`config.mk`:
```
export PLATFORM = ihp-sg13g2
export DESIGN_NAME = idct8_stream
export DESIGN_NICKNAME = d
export VERILOG_FILES = /design/src/rtl/idct8_stream.sv
export SDC_FILE = /design/constraint.sdc
export NUM_CORES = 2
export LEC_CHECK = 0
export BUFFER_PORTS_ARGS = -buffer_cell sg13g2_buf_4
export CAP_MARGIN = 30
export CORE_UTILIZATION = 30
export CTS_BUF_LIST = sg13g2_buf_4 sg13g2_buf_8 sg13g2_buf_16
export CTS_CLUSTER_DIAMETER = 100
export CTS_CLUSTER_SIZE = 8
export DETAILED_ROUTE_END_ITERATION = 10
export GPL_TIMING_DRIVEN = 0
export HOLD_SLACK_MARGIN = 0.08
export SETUP_SLACK_MARGIN = 0.3
export SKIP_LAST_GASP = 1
export SYNTH_ARGS = -nofsm -noshare
export SYNTH_HDL_FRONTEND = slang
export SYNTH_SLANG_ARGS = --single-unit
```
`constraint.sdc`:
```
create_clock -name clk -period 5.5 [get_ports clk]
set_clock_uncertainty 0.05 [all_clocks]
set_input_delay 1.65 -clock clk [delete_from_list [all_inputs] [get_ports clk]]
set_output_delay 1.65 -clock clk [all_outputs]
set_load 0.05 [all_outputs]
```
`src/rtl/idct8_stream.sv`:
```
// Streaming 8-point 1-D inverse DCT: ping-pong input banks, 4-cycle even/odd MAC, butterfly, 8-word output shifter.
// Optional macro IDCT_SATURATE_EN clips results to the signed DATA_WIDTH range; otherwise the low bits are kept.
module idct8_stream #(
    parameter int DATA_WIDTH = 10,
    parameter int COE_WIDTH  = 10
) (
    input  logic                  clk,
    input  logic                  rst_n,
    input  logic [DATA_WIDTH-1:0] in_data,
    input  logic                  in_valid,
    output logic [DATA_WIDTH-1:0] out_data,
    output logic                  out_valid,
    output logic                  out_last
);

    localparam int AW = DATA_WIDTH + COE_WIDTH + 3;
    localparam int PW = DATA_WIDTH + COE_WIDTH;

    localparam logic [2:0] ST_IDLE = 3'd0;
    localparam logic [2:0] ST_MAC0 = 3'd1;
    localparam logic [2:0] ST_MAC1 = 3'd2;
    localparam logic [2:0] ST_MAC2 = 3'd3;
    localparam logic [2:0] ST_MAC3 = 3'd4;
    localparam logic [2:0] ST_BFLY = 3'd5;

    // Q1.9 basis rows n=0..3; index [n][m] pairs with X(2m) (even) and X(2m+1) (odd).
    localparam int COE_EVEN [4][4] = '{'{181,  237,  181,   98},
                                       '{181,   98, -181, -237},
                                       '{181,  -98, -181,  237},
                                       '{181, -237,  181,  -98}};
    localparam int COE_ODD  [4][4] = '{'{251,  213,  142,   50},
                                       '{213,  -50, -251, -142},
                                       '{142, -251,   50,  213},
                                       '{ 50, -142,  213, -251}};

    localparam logic signed [AW:0] RND =
        {{(AW - COE_WIDTH + 2){1'b0}}, 1'b1, {(COE_WIDTH - 2){1'b0}}};
`ifdef IDCT_SATURATE_EN
    localparam logic signed [AW:0] SAT_MAX =
        {{(AW - DATA_WIDTH + 2){1'b0}}, {(DATA_WIDTH - 1){1'b1}}};
    localparam logic signed [AW:0] SAT_MIN =
        {{(AW - DATA_WIDTH + 2){1'b1}}, {(DATA_WIDTH - 1){1'b0}}};
`endif

    function automatic logic signed [COE_WIDTH-1:0] coe_of(input int v);
        return COE_WIDTH'(v);
    endfunction

    function automatic logic signed [AW-1:0] mac_step(
        input logic signed [AW-1:0]         acc,
        input logic                         load,
        input logic signed [DATA_WIDTH-1:0] x,
        input logic signed [COE_WIDTH-1:0]  c
    );
        logic signed [PW-1:0] p;
        p = x * c;
        return load ? AW'(p) : acc + AW'(p);
    endfunction

    function automatic logic [DATA_WIDTH-1:0] round_reduce(input logic signed [AW:0] s);
        logic signed [AW:0] r;
        r = (s + RND) >>> (COE_WIDTH - 1);
`ifdef IDCT_SATURATE_EN
        if (r > SAT_MAX) return SAT_MAX[DATA_WIDTH-1:0];
        if (r < SAT_MIN) return SAT_MIN[DATA_WIDTH-1:0];
`endif
        return r[DATA_WIDTH-1:0];
    endfunction

    logic [2:0]                   state_q, state_d;
    logic [2:0]                   cnt_q, cnt_d;
    logic                         sel_q, sel_d;
    logic                         rd_sel_q, rd_sel_d;
    logic                         trig;
    logic [DATA_WIDTH-1:0]        bank_q [2][8];
    logic [DATA_WIDTH-1:0]        bank_d [2][8];
    logic signed [AW-1:0]         acc_e_q [4];
    logic signed [AW-1:0]         acc_e_d [4];
    logic signed [AW-1:0]         acc_o_q [4];
    logic signed [AW-1:0]         acc_o_d [4];
    logic [1:0]                   mac_m;
    logic signed [DATA_WIDTH-1:0] x_e, x_o;
    logic [DATA_WIDTH-1:0]        y_v [8];
    logic [DATA_WIDTH-1:0]        obuf_q [7];
    logic [DATA_WIDTH-1:0]        obuf_d [7];
    logic [2:0]                   orem_q, orem_d;
    logic [DATA_WIDTH-1:0]        out_data_q, out_data_d;
    logic                         out_valid_q, out_valid_d;
    logic                         out_last_q, out_last_d;

    // Input side: the write bank flips after X(7); the engine reads the other bank.
    always_comb begin
        bank_d = bank_q;
        cnt_d  = cnt_q;
        sel_d  = sel_q;
        trig   = 1'b0;
        if (in_valid) begin
            bank_d[sel_q][cnt_q] = in_data;
            cnt_d = cnt_q + 3'd1;
            if (cnt_q == 3'd7) begin
                sel_d = ~sel_q;
                trig  = 1'b1;
            end
        end
    end

    always_comb begin
        state_d  = state_q;
        rd_sel_d = rd_sel_q;
        acc_e_d  = acc_e_q;
        acc_o_d  = acc_o_q;
        mac_m    = state_q[1:0] - 2'd1;
        x_e      = bank_q[rd_sel_q][{mac_m, 1'b0}];
        x_o      = bank_q[rd_sel_q][{mac_m, 1'b1}];
        case (state_q)
            ST_IDLE: begin
                if (trig) begin
                    state_d  = ST_MAC0;
                    rd_sel_d = sel_q;
                end
            end
            ST_MAC0, ST_MAC1, ST_MAC2, ST_MAC3: begin
                for (int n = 0; n < 4; n++) begin
                    acc_e_d[n] = mac_step(acc_e_q[n], state_q == ST_MAC0, x_e,
                                          coe_of(COE_EVEN[n][mac_m]));
                    acc_o_d[n] = mac_step(acc_o_q[n], state_q == ST_MAC0, x_o,
                                          coe_of(COE_ODD[n][mac_m]));
                end
                state_d = state_q + 3'd1;
            end
            ST_BFLY: state_d = ST_IDLE;
            default: state_d = ST_IDLE;
        endcase
    end

    // Butterfly: rows 7-n reuse E[n] with the odd part negated.
    always_comb begin
        for (int n = 0; n < 4; n++) begin
            y_v[n]     = round_reduce({acc_e_q[n][AW-1], acc_e_q[n]} + {acc_o_q[n][AW-1], acc_o_q[n]});
            y_v[7 - n] = round_reduce({acc_e_q[n][AW-1], acc_e_q[n]} - {acc_o_q[n][AW-1], acc_o_q[n]});
        end
    end

    // A new load always lands the cycle after the previous y(7), so it never cuts emission short.
    always_comb begin
        obuf_d      = obuf_q;
        orem_d      = orem_q;
        out_data_d  = out_data_q;
        out_valid_d = 1'b0;
        out_last_d  = 1'b0;
        if (state_q == ST_BFLY) begin
            out_data_d  = y_v[0];
            for (int i = 0; i < 7; i++) obuf_d[i] = y_v[i + 1];
            orem_d      = 3'd7;
            out_valid_d = 1'b1;
        end else if (orem_q != 3'd0) begin
            out_data_d  = obuf_q[0];
            for (int i = 0; i < 6; i++) obuf_d[i] = obuf_q[i + 1];
            orem_d      = orem_q - 3'd1;
            out_valid_d = 1'b1;
            out_last_d  = (orem_q == 3'd1);
        end
    end

    always_ff @(posedge clk or negedge rst_n) begin
        if (!rst_n) begin
            state_q     <= ST_IDLE;
            cnt_q       <= '0;
            sel_q       <= 1'b0;
            rd_sel_q    <= 1'b0;
            orem_q      <= '0;
            out_data_q  <= '0;
            out_valid_q <= 1'b0;
            out_last_q  <= 1'b0;
            for (int b = 0; b < 2; b++)
                for (int i = 0; i < 8; i++) bank_q[b][i] <= '0;
            for (int n = 0; n < 4; n++) begin
                acc_e_q[n] <= '0;
                acc_o_q[n] <= '0;
            end
            for (int i = 0; i < 7; i++) obuf_q[i] <= '0;
        end else begin
            state_q     <= state_d;
            cnt_q       <= cnt_d;
            sel_q       <= sel_d;
            rd_sel_q    <= rd_sel_d;
            orem_q      <= orem_d;
            out_data_q  <= out_data_d;
            out_valid_q <= out_valid_d;
            out_last_q  <= out_last_d;
            bank_q      <= bank_d;
            acc_e_q     <= acc_e_d;
            acc_o_q     <= acc_o_d;
            obuf_q      <= obuf_d;
        end
    end

    assign out_data  = out_data_q;
    assign out_valid = out_valid_q;
    assign out_last  = out_last_q;

endmodule

```
## Yosys cells after proc, flatten, opt, wreduce, memory -nomap -nowiden

Index checks and enable logic that the tools add are counted.

- Register bits: 437
- Bits of input ports: 13
- Output and inout port bits: 12

- Equality and inequality tests: 8
- Magnitude comparators: 8
- Multiplexer cells: 60
- Multiply operators: 8
- Reductions and logical operators: 8
- Add/sub/neg operators: 28
- Bitwise operators: 7

Operator list:

| cell | count |
|---|---|
| $bmux 32 s2 | 8 |
| $mux 80 | 4 |
| $mux 10 | 23 |
| $add 23x20->23 | 8 |
| $mux 23 | 8 |
| $bwmux 160 | 1 |
| $mul 10x10->20 | 8 |
| $add 19x10->19 const B | 8 |
| $mux 60 | 2 |
| $demux 80 s1 | 1 |
| $add 19x19->19 | 4 |
| $sub 19x19->19 | 4 |
| $bmux 10 s3 | 2 |
| $demux 10 s3 | 1 |
| $ge 4x4->1 const B | 3 |
| $not 3->4 | 3 |
| $eq 3x3->1 const B | 3 |
| $mux 3 | 3 |
| $add 3x1->3 const B | 2 |
| $eq 3x1->1 const B | 2 |
| $eq 3x2->1 const B | 2 |
| $mux 1 | 6 |
| $pmux 3 s2 | 1 |
| $ge 2x2->1 const B | 2 |
| other kinds (15) | 18 |

## Logic depth before layout (Yosys ltp)

- Word-level depth: 10
- Mapped depth: 45
- Depth with buffers taken out: 27

## Worst setup path before layout

Ideal clock, no wire load.

- Kind: reg-to-reg
- From: reg rd_sel_q
- To: reg acc_o_q[87] (netlist name)
- Slack: 840 ps
- Clock period less this slack: 4660 ps
- Path buffers: 15
- Cell stages (with the launch flop): 43
- Library setup time: 119 ps
- Arrival: 4491 ps
- Cells stage by stage: dfrbpq_1 buf_8 buf_16 buf_16 mux2_1 buf_4 a22oi_1 buf_8 and2_1 buf_8 nor2_1 a221oi_1 buf_2 xor2_1 a21oi_2 nor4_1 a221oi_1 buf_2 (+7 left out) nand4_1 buf_4 nand3_1 nand4_1 buf_4 a221oi_1 o21ai_1 a21o_1 buf_2 nand3_1 a21oi_1 buf_4 o21ai_1 mux2_1 o21ai_1 o21ai_1 xnor2_1 a21o_1

- Word-level cells in the longest chain between the ends: 10

RTL lines:

| what | RTL line | source |
|---|---|---|
| from (decl) | 73 | `logic rd_sel_q, rd_sel_d;` |
| from (signal assigned) | 186 | `rd_sel_q <= rd_sel_d;` |
| $not 1->2 (implied by the code) * | 114 | `x_o = bank_q[rd_sel_q][{mac_m, 1'b1}];` |
| $mux 80 (implied by the code) * (3 in series) | 114 |  |
| $bmux 10 s3 * | 114 |  |
| $mux 10 (implied by the code) * (2 in series) | 114 |  |
| $mul 10x10->20 * | 56 | `p = x * c;` |
| $add 23x20->23 | 57 | `return load ? AW'(p) : acc + AW'(p);` |
| $mux 23 * | 57 |  |
| to (signal assigned) | 193 | `acc_o_q <= acc_o_d;` |
| to (decl) | 79 | `logic signed [AW-1:0] acc_o_q [4];` |

Every way passes the cells marked *; elsewhere a longest branch is shown, timed or not. The select of a mux whose other input is x is not followed.
A chain may end at the register's enable or synchronous reset.

## Worst setup path after layout

- From: reg rd_sel_q
- To: reg acc_e_q[18] (netlist name)

- Word-level cells in the longest chain between the ends: 10

RTL lines:

| what | RTL line | source |
|---|---|---|
| $not 1->2 (implied by the code) * | 113 | `x_e = bank_q[rd_sel_q][{mac_m, 1'b0}];` |
| $mux 80 (implied by the code) * (3 in series) | 113 |  |
| $bmux 10 s3 * | 113 |  |
| $mux 10 (implied by the code) * (2 in series) | 113 |  |
| $mul 10x10->20 * | 56 |  |
| $add 23x20->23 | 57 |  |
| $mux 23 * | 57 |  |
| to (signal, indexed assignment) | 178 | `acc_e_q[n] <= '0;` |
| to (signal assigned) | 192 | `acc_e_q <= acc_e_d;` |
| to (decl) | 77 | `logic signed [AW-1:0] acc_e_q [4];` |

Marked as above.

==> results.yml <==
clocking:
  clkSinkCount: 405
  root_buffer: "buf_16"
  cts_buffers: 62
  holdBufCountCts: 0
  clock_tree.buffer_depth: 3
  clkTransAtPathRegs_ns: 0.03
  clk_latency_ns: 0.35
  htree_levels: 3
  cts_tree: "done"
worst_setup_path:
  critical-path-slowest-cell: "nand3_1"
  crit_type: "register to register"
  path_max_fanout: 8
  cpMostUsedCell: "buf_4"
  cp_slowest_stage_delay_ns: 0.36
  reg2reg_slack_ns: -0.51
  critPathRequiredTime_ns: 5.63
  end_kind: "register"
  cp-start-kind: "register"
  cp.arrival_ns: 6.14
floorplanning:
  die_h_um: 666
  num_tap_cells: 0
  coreArea_um2: 396000
  start_util_pct: 30.2
  row_count: 166
  io_pins: 25
  die_area_um2: 444000
  die_x_um: 666
routing:
  drc: 0
  ant_nets: 0
  wl_per_cell_um: 41.1
  firstDrtPassIters: 8
  viasPerCell: 7.31
  drtIter0Drc: 10200
  vias: 86100
  drt_wl_total_um: 484000
synth:
  synth_cells: 10100
  ys_ff_latch: 405
  syn-cell-area_um2: 120000
  yosys-top-cells-area: "dfrbpq_1 17%, xnor2_1 11%, o21ai_1 7.3%"
  syn_nets: 10100
  ys.flop_type: "dfrbpq_1"
  syn_avg_cell_area_um2: 11.9
  yosysWarnings: 1
  synth.distinct_cells: 40
  synthDominantCellAreaShare_pct: 16.6
  yosysTopAreaCell: "dfrbpq_1"
  ys_seq_area_share_pct: 16.6
placed_design:
  place_congestion: 0.693
  port_buffers: 13
  dp_hpwl_um: 391000
  place_area_um2: 124000
sta:
  whs_ns: 0.231
  grt_setup_unrepaired: "yes"
  hold_viol_final: 0
  drv_slew: 0
  tightest_slew_ns: 0.702
  max_freq_ghz: 0.166
  fin_crit_sh_pct: 109
  fin_crit_ns: 6.01
  timing.slew.headroom_pct: 72.0
  setup_tns_ns: -7.24
  setup_viol: 31
  drv_fanout: 0
  setup_ws_ns: -0.507
global_routing:
  grt.busiest_layer: "Metal2"
  gr-total-overflow: 0
  metal4_usage_pct: 4.09
  grt_pass1_wl_um: 646000
  grt_pass1_vias: 76700
  antenna_found_initial: 3
  track_usage_pct: 13.2
  grt_max_degree: 9
  grt_util_metal3_pct: 21.5
  use_metal2_pct: 26.2
final_layout:
  num-fill-cells: 25800
  regArea_um2: 19800
  multiInputGateArea_um2: 83900
  fin_util_pct: 36.5
  stdcell_area_um2: 145000
  nets: 11800
  syn_to_final_growth_pct: 20.9
  mostFrequentLayoutCells: "1857 x buf_1, 964 x o21ai_1, 903 x nand2_1"
  drive_above_1_share_pct: 15.5
  layout_commonest_cell: "buf_1"
outcome:
  failed_checks: "negative setup slack"
  status: "finished with violations"
flow_run:
  max_cap_viol_count: 0
hold_path:
  hold_path.class: "register to register"
==> kinds of logic after synthesis <==
family	after synthesis	synth area share, %
buf+inv	1846	14.5
xor+xnor	1095	13.3
flops	405	16.6
compound gates	2834	24.5
mux	394	6.00
simple gates	3506	25.1
==> cell usage after synthesis (121+ instances only) <==
library cell,count
a21oi_1,869
nor2_1,849
xor2_1,222
nand2b_1,204
buf_2,371
mux2_1,389
o21ai_1,964
inv_1,242
a21o_1,287
a22oi_1,369
dfrbpq_1,405
nor3_1,236
xnor2_1,873
buf_1,919
or2_1,121
buf_4,189
nor2b_1,173
nand3_1,272
nand2_1,967
a221oi_1,321
and2_1,250
==> final timing paths <==
kind | startpoint | end | depth (start not counted)
setup / recovery | rd_sel_q | acc_e_q[18] | 50
hold / removal | obuf_q[7] | obuf_q[7] | 2
setup reg to reg | rd_sel_q | acc_e_q[18] | 50
hold reg to reg | obuf_q[7] | obuf_q[7] | 2
max in group asynchronous | rst_n | bank_q[23] | 8
min in group asynchronous | rst_n | acc_e_q[58] | 3
==> through the flow <==
stage	setup WS, ns	cells
2_1_floorplan	0.840	10100
3_3_place_gp	-1.01	10100
3_5_place_dp	-5.63	10700
4_1_cts	-0.168	11400
5_1_grt	-0.749	11800
6_report	-0.507	11800
==> repair_timing <==
action / CTS / global route
pin swaps: 434 / 351
setup buffers: 623 / 396
gates resized for setup: 1016 / 476
setup endpoints to repair: 238 / 133
==> metal layers <==
layer,wire length [µm],share of wire [%]
Metal3,207000,43
Metal5,20600,4.3
Metal4,82200,17
Metal2,174000,36
==> registers in the layout, summed over array words and instances, names as in the netlist, 3 cells and up <==
name and count:
acc_e_q 76, acc_o_q 76, bank_q 160, cnt_q 3, obuf_q 70, orem_q 3, out_data 10, state_q 3
==> final cells by class <==
class                   instances  share of cell area (%)
diodes                          1                 0.00377
plain buffers                1603                    12.6
clock buffers                  67                    2.10
clock inverters                 5                  0.0213
inverters                     243                   0.921
multi-input cells            7829                    58.0
flip-flops and latches        405                    13.7
repair buffers               1624                    12.6
==> critical path: cells and delay by family (launching register included) <==
| kind | cells | cell delay, ns |
|---|---|---|
| multiplexers | 2 | 0.32 |
| AND/OR/NAND/NOR | 11 | 1.40 |
| XOR/XNOR | 1 | 0.11 |
| AO/OA/AOI/OAI | 13 | 1.38 |
| buffers and inverters | 23 | 2.39 |
| flip-flops | 1 | 0.18 |
Power is not shown: default switching activity piles up to over one toggle a cycle in this logic, so the estimate is an artifact.
